$ cat config.mk
export PLATFORM = ihp-sg13g2
export DESIGN_NAME = uart_tx_ctrl
export DESIGN_NICKNAME = d
export VERILOG_FILES = /design/src/rtl/uart_tx_pkg.sv /design/src/rtl/uart_tx_bit_cnt.sv /design/src/rtl/uart_tx_ctrl.sv
export SDC_FILE = /design/constraint.sdc
export NUM_CORES = 1
export LEC_CHECK = 0
export BUFFER_PORTS_ARGS = -buffer_cell sg13g2_buf_4
export CAP_MARGIN = 20
export CORE_AREA = 18 18 81 84
export CTS_CLUSTER_SIZE = 8
export DETAILED_ROUTE_END_ITERATION = 12
export DIE_AREA = 0 0 99 102
export GPL_ROUTABILITY_DRIVEN = 0
export SLEW_MARGIN = 40
export SYNTH_ARGS = -nofsm -noshare
export SYNTH_HDL_FRONTEND = slang
export SYNTH_SLANG_ARGS = --single-unit
$ cat constraint.sdc
create_clock -name CLK -period 0.8 [get_ports CLK]
set_input_delay 0.2 -clock CLK [delete_from_list [all_inputs] [get_ports CLK]]
set_output_delay 0.2 -clock CLK [all_outputs]
set_load 0.005 [all_outputs]
$ cat src/rtl/uart_tx_pkg.sv
// Shared definitions for the UART transmitter: frame states and output mux codes.
package uart_tx_pkg;

    typedef enum logic [2:0] {
        IDLE   = 3'd0,
        START  = 3'd1,
        DATA   = 3'd2,
        PARITY = 3'd3,
        STOP   = 3'd4
    } state_t;

    localparam logic [1:0] MUX_START = 2'b00;
    localparam logic [1:0] MUX_STOP  = 2'b01;
    localparam logic [1:0] MUX_DATA  = 2'b10;
    localparam logic [1:0] MUX_PAR   = 2'b11;

endpackage

$ cat src/rtl/uart_tx_bit_cnt.sv
// Data-bit counter: clear, enable, synchronous reset, terminal count at DATA_WIDTH-1.
module uart_tx_bit_cnt #(
    parameter int DATA_WIDTH = 8,
    parameter int CNT_WIDTH  = $clog2(DATA_WIDTH)
) (
    input  logic                 clk,
    input  logic                 rst,
    input  logic                 clr,
    input  logic                 en,
    output logic [CNT_WIDTH-1:0] count,
    output logic                 tc
);

    assign tc = (count == CNT_WIDTH'(DATA_WIDTH - 1));

    // Explicit wrap so non-power-of-two widths still return to zero.
    always_ff @(posedge clk) begin
        if (rst || clr) begin
            count <= '0;
        end else if (en) begin
            count <= tc ? '0 : count + 1'b1;
        end
    end

endmodule

$ cat src/rtl/uart_tx_ctrl.sv
// UART TX frame sequencer: start, data bits (LSB first), optional parity, stop.
module uart_tx_ctrl
    import uart_tx_pkg::*;
#(
    parameter int DATA_WIDTH = 8,
    parameter int CNT_WIDTH  = $clog2(DATA_WIDTH)
) (
    input  logic                 CLK,
    input  logic                 RST,
    input  logic                 Data_Valid,
    input  logic                 PAR_EN,
    output logic                 Load,
    output logic                 Ser_En,
    output logic [CNT_WIDTH-1:0] Bit_Idx,
    output logic [1:0]           Mux_Sel,
    output logic                 BUSY
);

    state_t state;
    logic   par_en_q;
    logic   accept;
    logic   cnt_en;
    logic   cnt_tc;

    assign accept = (state == IDLE) && Data_Valid;
    // Reset takes priority over a same-cycle request.
    assign Load   = accept && !RST;
    assign cnt_en = (state == DATA);

    uart_tx_bit_cnt #(
        .DATA_WIDTH (DATA_WIDTH),
        .CNT_WIDTH  (CNT_WIDTH)
    ) u_bit_cnt (
        .clk   (CLK),
        .rst   (RST),
        .clr   (accept),
        .en    (cnt_en),
        .count (Bit_Idx),
        .tc    (cnt_tc)
    );

    // Outputs are registered together with the state they decode.
    always_ff @(posedge CLK) begin
        if (RST) begin
            state    <= IDLE;
            par_en_q <= 1'b0;
            Ser_En   <= 1'b0;
            Mux_Sel  <= MUX_STOP;
            BUSY     <= 1'b0;
        end else begin
            case (state)
                IDLE: begin
                    if (Data_Valid) begin
                        state    <= START;
                        par_en_q <= PAR_EN;
                        Mux_Sel  <= MUX_START;
                        BUSY     <= 1'b1;
                    end
                    Ser_En <= 1'b0;
                end
                START: begin
                    state   <= DATA;
                    Ser_En  <= 1'b1;
                    Mux_Sel <= MUX_DATA;
                    BUSY    <= 1'b1;
                end
                DATA: begin
                    if (cnt_tc) begin
                        Ser_En <= 1'b0;
                        if (par_en_q) begin
                            state   <= PARITY;
                            Mux_Sel <= MUX_PAR;
                        end else begin
                            state   <= STOP;
                            Mux_Sel <= MUX_STOP;
                        end
                    end
                    BUSY <= 1'b1;
                end
                PARITY: begin
                    state   <= STOP;
                    Ser_En  <= 1'b0;
                    Mux_Sel <= MUX_STOP;
                    BUSY    <= 1'b1;
                end
                STOP: begin
                    state   <= IDLE;
                    Ser_En  <= 1'b0;
                    Mux_Sel <= MUX_STOP;
                    BUSY    <= 1'b0;
                end
                default: begin
                    state   <= IDLE;
                    Ser_En  <= 1'b0;
                    Mux_Sel <= MUX_STOP;
                    BUSY    <= 1'b0;
                end
            endcase
        end
    end

endmodule

; ---- After elaboration in Yosys (flattened, before gate mapping)
; Cells that the tools add are included.
[totals]
ff_bits = 11
input_bits = 4
elab_cells = 34
[classes]
addsub = 1
eq_ne = 6
mux = 13
reduce_logical = 8
[op_table]
columns = cell, n
row1 = $mux W3, 4
row2 = $pmux W3 S4, 1
row3 = $eq A3 B2 Y1 const B, 2
row4 = $mux W2, 3
row5 = $pmux W2 S3, 1
row6 = $pmux W1 S2, 2
row7 = $reduce_and A2 Y1, 2
row8 = $add A3 B1 Y3 const B, 1
row9 = $eq A3 B1 Y1 const B, 1
row10 = $eq A3 B3 Y1 const B, 1
row11 = $logic_not A3 Y1, 1
row12 = $reduce_or A3 Y1, 1
row13 = $logic_and A1 B1 Y1, 2
row14 = $mux W1, 2
row15 = $ne A2 B1 Y1 const B, 1
row16 = $ne A2 B2 Y1 const B, 1
row17 = $logic_not A1 Y1, 1
row18 = $logic_or A1 B1 Y1, 1

; ---- Logic depth before layout (Yosys ltp)
; Gate-level depths: netlist of the first run.
[logic_depth]
word_depth = 3
ltp_mapped = 5
ltp_nobuf = 4

; ---- Modules after synthesis
; A second synthesis of the first run with hierarchy kept.
[hier_totals]
cells_unflattened = 53
area_unflattened_um2 = 921.7
[modules_own_cells]
columns = mod, n_inst, cells_per_inst, area_per_inst_um2
row1 = uart_tx_ctrl, 1, 40, 660.4
row2 = uart_tx_bit_cnt, 1, 13, 261.3

; ---- Worst setup path after synthesis of the first run
; Ideal clock, no wire load.
[synth_path]
kind = reg2reg
from = reg state[1]
to = reg par_en_q
setup_ps = 118
arrival_ps = 662
t_required_ps = 682
setup_slack_ps = 20
stages_incl_launch_ff = 6
path_buffers = 1
period_less_slack_ps = 780
path_cell_list = dfrbpq_1 buf_16 nand2b_2 nor2b_2 mux2_1 nor2b_1
[synth_via]
elab_chain_len = 2
[synth_rtl]
columns = item, line
row1 = start: declaration, uart_tx_ctrl.sv:19  ; state_t state;
row2 = start signal: assignment, uart_tx_ctrl.sv:45  ; state <= IDLE;
row3 = start signal: assignment, uart_tx_ctrl.sv:54  ; state <= START;
row4 = start signal: assignment, uart_tx_ctrl.sv:62  ; state <= DATA;
row5 = $logic_not A3 Y1, uart_tx_ctrl.sv:51  ; case (state)
row6 = $reduce_and A2 Y1 (no source line), --
row7 = end signal: assignment, uart_tx_ctrl.sv:46  ; par_en_q <= 1'b0;
row8 = end signal: assignment, uart_tx_ctrl.sv:55  ; par_en_q <= PAR_EN;
row9 = end: declaration, uart_tx_ctrl.sv:20  ; logic par_en_q;
; No other way between the ends.
; A chain may end at the register's enable or synchronous reset.

; ---- Worst setup path after layout of the first run
[layout_path]
from = reg state[2]
to = out Load
[layout_via]
elab_chain_len = 3
[layout_rtl]
columns = item, line
row1 = $logic_not A3 Y1, uart_tx_ctrl.sv:25  ; assign accept = (state == IDLE) && Data_Valid;
row2 = $logic_and A1 B1 Y1, uart_tx_ctrl.sv:25
row3 = $logic_and A1 B1 Y1, uart_tx_ctrl.sv:27  ; assign Load = accept && !RST;
row4 = end: declaration, uart_tx_ctrl.sv:12  ; output logic Load,
; No other way between the ends.

==> results of run 1 <==
stage by stage:
stage | hold slack, ns | worst slack [ns]
finish | 0.191 | -0.0765
floorplan | 0.253 | 0.0205
detailed placement | 0.334 | 0.00245
global placement | 0.324 | 0.0276
CTS | 0.181 | -0.0768
global route | 0.188 | -0.129
synthesized netlist by cell type:
cell,instances
sg13g2_a21oi_1,2
sg13g2_a22oi_1,3
sg13g2_and3_1,1
sg13g2_buf_1,1
sg13g2_buf_16,1
sg13g2_dfrbpq_1,10
sg13g2_inv_1,3
sg13g2_mux2_1,2
sg13g2_nand2_1,1
sg13g2_nand2b_1,1
sg13g2_nand2b_2,1
sg13g2_nand3_1,4
sg13g2_nor2_1,9
sg13g2_nor2_2,1
sg13g2_nor2b_1,6
sg13g2_nor2b_2,1
sg13g2_nor3_1,3
sg13g2_nor4_1,3
sg13g2_o21ai_1,4
sg13g2_or2_1,1
sg13g2_tiehi,1
cells by family after synthesis:
kind of cell / synth area share [%]
buf+inv: 7.02
mux: 3.70
simple gates: 29.8
other cells: 0.739
compound gates: 8.86
flops: 49.9
flip-flops by register name, indices dropped and copies added (netlist names):
name             cells
Ser_En               1
Mux_Sel              1
u_bit_cnt.count      3
par_en_q             1
state                3
BUSY                 1
worst max-delay path: cells and delay by family, from the launching register on:
family | cells | cell delay, ns
buf+inv | 1 | 0.09
flops | 1 | 0.20
simple gates | 3 | 0.23
layer usage:
layer / vias up / track usage, %
Metal4: 0 / 0
Metal1: 273 / -
Metal5: - / 0
Metal2: 224 / 7.19
Metal3: 13 / 4.87
timing repair:
action	CTS	global route
hold buffers	0	0
cloned	0	0
gates resized for setup	4	17
pin swaps	1	5
setup endpoints to repair	5	13
setup buffers	3	5
path summary, 6_finish.rpt:
kind                                from        to
worst max register to register  state[2]  par_en_q
worst min-delay path                 RST  par_en_q
worst min register to register  par_en_q  state[0]
worst max-delay path            state[2]      Load
power groups by stage:
stage / clock, W / combinational [W] / sequential (W)
6_report: 0.000179 / 0.000178 / 0.000725
5_1_grt: 0.000208 / 0.000197 / 0.000726
4_1_cts: 0.000183 / 0.000150 / 0.000722
3_5_place_dp: 0 / 0.000140 / 0.000732
3_3_place_gp: 0 / 0.000138 / 0.000732
2_1_floorplan: 0 / 0.0000898 / 0.000733
cell type report:
class	count	area share, %
multi-input combinational	43	32.9
inverter	3	1.29
sequential	10	35.4
clock buffer	3	1.93
timing repair buffer	26	23.3
tie	10	5.15
==> metrics.log, run 1 <==
[metrics] outcome: finished with violations
[metrics] violated checks: negative setup slack
[metrics] count of endpoints failing hold in the final timing report: 0
[metrics] number of top-level design ports: 12
[metrics] leakage power figure: 169 nW
[metrics] Min-Delay Path Class: in2reg
[metrics] total negative slack: -0.154 ns
[metrics] setup ws final: -0.0765 ns
[metrics] ant diodes: 0
[metrics] number of tap cells inserted: 0
[metrics] overflow left after global routing: 0
[metrics] DP Area: 1230 µm²
[metrics] number of fillers in the final layout: 276
[metrics] FF+latch area: 499 µm²
[metrics] max-capacitance violation count: 0
[metrics] pin slew with the least headroom to its limit: 0.173 ns
[metrics] Cells on Worst Hold Path: 2
[metrics] Avg Cell Area, Syn: 16.6 µm²
[metrics] sequential cell fraction of total power: 67.0%
[metrics] detailed placer's ending HPWL: 1.46 mm
[metrics] total of flip-flops plus latches after synthesis: 10
[metrics] Switching Power: 0.000198 W
[metrics] achievable clock frequency: 1140 MHz
[metrics] setup skew after layout: 0.00614 ns
[metrics] routed wl Metal4: 47 µm
[metrics] clock-pin slew on the worst setup and hold paths: 0.05 ns
[metrics] dominant cells by area after synthesis: sg13g2_dfrbpq_1, sg13g2_nor2_1, sg13g2_nor2b_1
[metrics] maximum fanout along the worst path: 2
[metrics] Yosys top cell by area: sg13g2_dfrbpq_1
[metrics] overall routed net length: 2.11 mm
[metrics] highest metal layer with signal wires: Metal4
[metrics] Final setup violation count: 4
[metrics] vias in the first global route: 505
[metrics] clock group share of total power: 16.5%
[metrics] input/output buffers: 11
[metrics] most common cell after layout, fill and taps aside: sg13g2_buf_4
[metrics] TritonCTS clock tree: built
[metrics] Vert. Die Dim: 102 µm
[metrics] first-pass GRT wire length: 3.21 mm
[metrics] Cell Pwr Density: 769 nW/µm²
[metrics] detailed-routed wire length on Metal3: 901 µm
[metrics] count of synthesis-stage warnings from yosys: 1
[metrics] share of synthesized area occupied by flip-flops and latches: 49.9%
[metrics] count of H-tree levels built during CTS: 1
[metrics] Antenna Violating Nets Remaining: 0
[metrics] category of the worst setup path launch point: register
[metrics] number of max-fanout violations in the final report: 0
[metrics] number of max-slew violations in the final report: 0
[metrics] number of buffers added by the clock tree synthesis step: 3
[metrics] highest-count cells in the layout ignoring fill and taps: sg13g2_buf_4, sg13g2_tiehi, sg13g2_buf_1
[metrics] Die Wd: 99 µm
[metrics] switch share: 18.3%
[metrics] CP Class: reg2out
[metrics] Layout Utilization: 35.1%
[metrics] Routed wire per std cell: 22.2 µm
[metrics] relative slew slack: 93.1%
[metrics] number of DRC markers after the initial detailed-route iteration: 59
[metrics] synthesis-to-finish area growth: 43.4%
[metrics] fraction of layout cells with a size suffix above 1: 38.9%
[metrics] first-pass iteration count of the detailed router: 4
[metrics] total power draw: 0.00108 W
[metrics] multi-input combinational cell area: 463 µm²
[metrics] area fraction of the dominant cell type after synthesis: 49.9%
[metrics] cell count of the worst reg-to-reg path: 5
[metrics] Cell Count Post-Placement: 86
[metrics] share of the clock period used by the worst path: 110%
[metrics] layout net count: 101
[metrics] Worst IR Drop VDD: 3290 µV
[metrics] critical path's slowest cell: sg13g2_dfrbpq_2
[metrics] WL Metal2: 1.16 mm
[metrics] Cell Rows: 17
[metrics] Layout Cell Area excl Fill: 1410 µm²
[metrics] arrival time reported for the critical path endpoint: 0.68 ns
[metrics] average vias per placed instance: 5.37
[metrics] series of cell instances along the critical path: nor2_2 -> nand2b_1 -> nor2_2 -> buf_4
[metrics] global-route total usage across every layer: 2.96%
[metrics] cell internal power dissipation: 0.000885 W
[metrics] number of vias in the routed layout: 510
[metrics] largest net degree at the start of global routing: 8
[metrics] Period minus WS final: 0.876 ns
[metrics] Std-Cell Core Area: 4010 µm²
[metrics] final routed DRC violation total: 0
[metrics] overall die area: 10,100 µm²
[metrics] clock tree root buffer cell: sg13g2_buf_2
[metrics] proportion of power drawn by combinational gates: 16.5%
[metrics] clock latency at the later pin of the worst-skew pair: 0.16 ns
[metrics] Req. time, crit path: 0.60 ns
[metrics] initial standard-cell utilization of the core: 24.5%
[metrics] count of unique library cells instantiated by Yosys: 21
[metrics] register-to-register setup slack: -0.06 ns
[metrics] clk sink count: 10
[metrics] worst-case clock buffer depth: 2
[metrics] kind of end point of the critical path: output port
[metrics] Final Instance Count excl. Fillers: 95
[metrics] Post-Synthesis Cell Area: 982 µm²
[metrics] peak per-stage delay on the critical path: 0.20 ns
[metrics] CP most frequent cell: sg13g2_nor2_2
[metrics] synthesized instance count: 59
[metrics] unrepaired setup endpoints after global routing: true
[metrics] antenna violations before repair: 0
Note: power is estimated with default switching activity, not from simulation.
==> inputs of run 2 (changes only) <==
==> constraint.sdc (replaced) <==
create_clock -name CLK -period 1 [get_ports CLK]
set_input_delay 0.25 -clock CLK [delete_from_list [all_inputs] [get_ports CLK]]
set_output_delay 0.25 -clock CLK [all_outputs]
set_load 0.005 [all_outputs]
==> metrics.log, run 2 (synthesis results as in run 1) <==
[metrics] arrival time reported for the critical path endpoint: 0.72 ns
[metrics] Cell Count Post-Placement: 80
[metrics] largest net degree at the start of global routing: 9
[metrics] first-pass iteration count of the detailed router: 4
[metrics] layout net count: 93
[metrics] max-capacitance violation count: 0
[metrics] number of fillers in the final layout: 271
[metrics] global-route total usage across every layer: 2.72%
[metrics] highest-count cells in the layout ignoring fill and taps: sg13g2_buf_4, sg13g2_tiehi, sg13g2_dfrbpq_1, sg13g2_nor2_1, sg13g2_buf_1
[metrics] count of H-tree levels built during CTS: 1
[metrics] unrepaired setup endpoints after global routing: true
[metrics] Layout Utilization: 30.9%
[metrics] number of max-fanout violations in the final report: 0
[metrics] Worst IR Drop VDD: 2490 µV
[metrics] Vert. Die Dim: 102 µm
[metrics] maximum fanout along the worst path: 5
[metrics] setup skew after layout: 0.00165 ns
[metrics] relative slew slack: 92.2%
[metrics] category of the worst setup path launch point: register
[metrics] first-pass GRT wire length: 2.92 mm
[metrics] Die Wd: 99 µm
[metrics] number of max-slew violations in the final report: 0
[metrics] Std-Cell Core Area: 4010 µm²
[metrics] DP Area: 1180 µm²
[metrics] leakage power figure: 178 nW
[metrics] Period minus WS final: 0.966 ns
[metrics] clock tree root buffer cell: sg13g2_buf_2
[metrics] share of the clock period used by the worst path: 96.6%
[metrics] ant diodes: 0
[metrics] worst-case clock buffer depth: 2
[metrics] number of tap cells inserted: 0
[metrics] average vias per placed instance: 5.60
[metrics] CP Class: reg2out
[metrics] overflow left after global routing: 0
[metrics] achievable clock frequency: 1040 MHz
[metrics] outcome: complete, no violations
[metrics] source of the worst register-to-register timing path: state[0]
[metrics] Hold WS: 0.230 ns
[metrics] count of endpoints failing hold in the final timing report: 0
[metrics] Cell Pwr Density: 673 nW/µm²
[metrics] CP startpoint: state[2]
[metrics] clk sink count: 10
[metrics] pin slew with the least headroom to its limit: 0.195 ns
[metrics] Antenna Violating Nets Remaining: 0
[metrics] overall routed net length: 1.83 mm
[metrics] most common cell after layout, fill and taps aside: sg13g2_buf_4
[metrics] Final setup violation count: 0
[metrics] initial standard-cell utilization of the core: 24.5%
[metrics] vias in the first global route: 463
[metrics] number of vias in the routed layout: 487
[metrics] clock-pin slew on the worst setup and hold paths: 0.06 ns
[metrics] number of DRC markers after the initial detailed-route iteration: 39
[metrics] final routed DRC violation total: 0
[metrics] Cell Rows: 17
[metrics] Min-Delay Path Class: in2reg
[metrics] synthesis-to-finish area growth: 26.2%
[metrics] Hold Path Origin: RST
[metrics] TritonCTS clock tree: built
[metrics] fraction of layout cells with a size suffix above 1: 23.0%
[metrics] number of buffers added by the clock tree synthesis step: 3
[metrics] input/output buffers: 11
[metrics] Req. time, crit path: 0.75 ns
[metrics] overall die area: 10,100 µm²
[metrics] FF+latch area: 494 µm²
[metrics] kind of end point of the critical path: output port
[metrics] Final Instance Count excl. Fillers: 87
[metrics] Routed wire per std cell: 21.0 µm
[metrics] multi-input combinational cell area: 419 µm²
[metrics] Layout Cell Area excl Fill: 1240 µm²
[metrics] detailed placer's ending HPWL: 1.41 mm
[metrics] largest registers: state: 3 flops, u_bit_cnt.count: 3 flops
[metrics] antenna violations before repair: 0
[metrics] number of top-level design ports: 12
[metrics] clock latency at the later pin of the worst-skew pair: 0.16 ns
## run 2: cell type report
cell class / instances / share of cell area, %
flip-flops and latches: 10 / 39.8
multi-input cells: 43 / 33.8
repair buffers: 18 / 17.0
tie cells: 10 / 5.86
clock buffers: 3 / 2.20
inverters: 3 / 1.32
## run 2: final timing paths
path                                            to  slack, ns  cells past startpoint
worst max-delay path                          Load       0.03                      4
worst max register to register  u_bit_cnt.count[1]       0.12                      5
worst min register to register                BUSY       0.35                      2
worst min-delay path                      par_en_q       0.23                      2
## run 2: critical path, cell delays in order (launching register included)
cell and delay, ns:
sg13g2_dfrbpq_2 0.22, sg13g2_nor2_2 0.09, sg13g2_nand2b_1 0.10, sg13g2_nor2_2 0.06, sg13g2_buf_4 0.09
## run 2: per-stage QoR
step | setup slack [ns] | power [W] | TNS [ns]
6_report | 0.0339 | 0.000834 | 0
5_1_grt | -0.0239 | 0.000873 | -0.0239
4_1_cts | 0.0163 | 0.000837 | 0
3_5_place_dp | 0.137 | 0.000693 | 0
3_3_place_gp | 0.140 | 0.000691 | 0
2_1_floorplan | 0.220 | 0.000658 | 0
## run 2: power breakdown
part           switching [W]  total, W  internal, W
clock network      0.0000837  0.000144    0.0000597
registers          0.0000145  0.000580     0.000566
logic              0.0000504  0.000110    0.0000597
total               0.000149  0.000834     0.000685
## run 2: repair_timing
| action | 4_1_cts | 5_1_grt |
|---|---|---|
| pin swaps | 0 | 1 |
| setup buffers | 1 | 3 |
| resized for setup | 1 | 2 |
| hold buffers | 0 | 0 |
| endpoints found under the setup margin | 1 | 1 |
## run 2: metal layers
metal   up-vias  GRT usage, %  routed length (µm)
Metal1      257             -                   -
Metal2      215          6.16                 934
Metal3       15          4.83                 871
Metal4        0             0                  20
Metal5        -             0                   0
==> inputs of run 3 (changes only) <==
--- a/config.mk
+++ b/config.mk
@@ -11,7 +11,7 @@
 export CTS_CLUSTER_SIZE = 8
 export DETAILED_ROUTE_END_ITERATION = 12
 export DIE_AREA = 0 0 99 102
-export GPL_ROUTABILITY_DRIVEN = 0
+export GPL_ROUTABILITY_DRIVEN = 1
 export SLEW_MARGIN = 40
 export SYNTH_ARGS = -nofsm -noshare
 export SYNTH_HDL_FRONTEND = slang
==> constraint.sdc (replaced) <==
create_clock -name CLK -period 1 [get_ports CLK]
set_input_delay 0.25 -clock CLK [delete_from_list [all_inputs] [get_ports CLK]]
set_output_delay 0.25 -clock CLK [all_outputs]
set_load 0.1 [all_outputs]
==> metrics.log, run 3 (synthesis results as in run 1) <==
[metrics] layout net count: 96
[metrics] Vert. Die Dim: 102 µm
[metrics] Die Wd: 99 µm
[metrics] relative slew slack: 92.8%
[metrics] proportion of power drawn by combinational gates: 20.3%
[metrics] number of vias in the routed layout: 479
[metrics] kind of end point of the critical path: output port
[metrics] antenna violations before repair: 0
[metrics] vias in the first global route: 468
[metrics] Final setup violation count: 0
[metrics] number of DRC markers after the initial detailed-route iteration: 44
[metrics] CP Class: reg2out
[metrics] Layout Cell Area excl Fill: 1290 µm²
[metrics] arrival time reported for the critical path endpoint: 0.75 ns
[metrics] input/output buffers: 11
[metrics] max-capacitance violation count: 0
[metrics] overall die area: 10,100 µm²
[metrics] clock latency at the later pin of the worst-skew pair: 0.16 ns
[metrics] fraction of layout cells with a size suffix above 1: 28.6%
[metrics] number of buffers added by the clock tree synthesis step: 3
[metrics] sequential cell fraction of total power: 62.7%
[metrics] setup skew after layout: 0.00506 ns
[metrics] number of max-slew violations in the final report: 0
[metrics] overall routed net length: 1.87 mm
[metrics] clock-pin slew on the worst setup and hold paths: 0.06 ns
[metrics] WL Metal2: 1.02 mm
[metrics] series of cell instances along the critical path: nor2_2 -> nand2b_1 -> nor2_2 -> buf_8
[metrics] critical path's slowest cell: sg13g2_dfrbpq_2
[metrics] Cell Pwr Density: 716 nW/µm²
[metrics] unrepaired setup endpoints after global routing: true
[metrics] Cell Rows: 17
[metrics] TritonCTS clock tree: built
[metrics] Period minus WS final: 0.999 ns
[metrics] pin slew with the least headroom to its limit: 0.181 ns
[metrics] achievable clock frequency: 1000 MHz
[metrics] number of hold-repair buffers added at the cts stage: 0
[metrics] switch share: 23.7%
[metrics] outcome: complete, no violations
[metrics] total negative slack: 0 ns
[metrics] Antenna Violating Nets Remaining: 0
[metrics] Worst IR Drop VDD: 3690 µV
[metrics] overflow left after global routing: 0
[metrics] highest-count cells in the layout ignoring fill and taps: sg13g2_tiehi, sg13g2_buf_4, sg13g2_buf_1
[metrics] peak per-stage delay on the critical path: 0.20 ns
[metrics] clk sink count: 10
[metrics] DP Area: 1190 µm²
[metrics] global-route total usage across every layer: 2.77%
[metrics] number of top-level design ports: 12
[metrics] count of H-tree levels built during CTS: 1
[metrics] cell internal power dissipation: 0.000704 W
[metrics] count of endpoints failing hold in the final timing report: 0
[metrics] clock group share of total power: 17.0%
[metrics] CP most frequent cell: sg13g2_nor2_2
[metrics] largest registers: state: 3 flops, u_bit_cnt.count: 3 flops
[metrics] routed wl Metal4: 24 µm
[metrics] synthesis-to-finish area growth: 31.2%
[metrics] initial standard-cell utilization of the core: 24.5%
[metrics] category of the worst setup path launch point: register
[metrics] leakage power figure: 173 nW
[metrics] share of the clock period used by the worst path: 99.9%
[metrics] first-pass iteration count of the detailed router: 4
[metrics] final routed DRC violation total: 0
[metrics] detailed placer's ending HPWL: 1.38 mm
[metrics] largest net degree at the start of global routing: 9
[metrics] ant diodes: 0
[metrics] clock tree root buffer cell: sg13g2_buf_2
[metrics] Routed wire per std cell: 20.5 µm
[metrics] number of max-fanout violations in the final report: 0
[metrics] Switching Power: 0.000219 W
[metrics] number of tap cells inserted: 0
[metrics] Req. time, crit path: 0.75 ns
[metrics] detailed-routed wire length on Metal3: 826 µm
[metrics] average vias per placed instance: 5.26
[metrics] first-pass GRT wire length: 2.94 mm
[metrics] maximum fanout along the worst path: 3
[metrics] worst-case clock buffer depth: 2
[metrics] Min-Delay Path Class: in2reg
[metrics] Std-Cell Core Area: 4010 µm²
[metrics] last weighted congestion value of the routability-driven placer: 0.450
==> run 3: cell types whose count changed in the layout (fill, tap and decap cells not counted), sizes merged <==
cell,change
buf,+4
==> run 3: per-layer routing <==
layer / track usage, % / up-vias / share of wire, %
Metal1: - / 262 / -
Metal2: 6.82 / 209 / 54
Metal5: 0 / - / 0
Metal3: 4.50 / 8 / 44
Metal4: 0 / 0 / 1.3
==> run 3: cell type report <==
| type | count | area (µm²) |
|---|---|---|
| timing repair buffer | 21 | 245 |
| tie | 10 | 72.6 |
| fill | 284 | 2720 |
| sequential | 10 | 501 |
| clock buffer | 4 | 34.5 |
| multi-input combinational | 43 | 419 |
| inverter | 3 | 16.3 |
==> run 3: power groups by stage <==
stage	logic [W]	registers (W)	clock network, W
global route	0.000200	0.000580	0.000179
CTS	0.000184	0.000579	0.000161
finish	0.000187	0.000579	0.000157
global placement	0.000173	0.000589	0
floorplan	0.0000954	0.000633	0
detailed placement	0.000175	0.000590	0
==> run 3: path summary, 6_finish.rpt <==
| path | cells past startpoint | to | slack (ns) | startpoint |
|---|---|---|---|---|
| min reg2reg | 2 | u_bit_cnt.count[2] | 0.34 | u_bit_cnt.count[2] |
| min | 2 | u_bit_cnt.count[2] | 0.24 | RST |
| max reg2reg | 7 | u_bit_cnt.count[1] | 0.08 | state[2] |
| max | 4 | Load | 0.0006 | state[2] |
==> run 3: per-stage QoR <==
step,cells,setup WS [ns],utilization (%),hold slack [ns],total power [W]
after detailed placement,80,0.0728,29.6,0.329,0.000764
after global routing,91,-0.0373,32.1,0.240,0.000958
after global placement,80,0.0724,29.6,0.325,0.000763
after floorplan,68,-0.0103,-,0.302,0.000728
after CTS,85,0.00401,31.0,0.238,0.000924
final,91,0.000595,32.1,0.242,0.000923
==> run 3: timing repair <==
item / CTS / global route
gates resized for setup: 3 / 1
endpoints found under the setup margin: 1 / 2
setup buffers: 1 / 6
pin swaps: 0 / 2
==> run 3: worst max-delay path, delay by kind of cell (launching register included) <==
family	cells	cell delay, ns
and+or+nand+nor	3	0.28
DFF	1	0.20
buffers and inverters	1	0.12
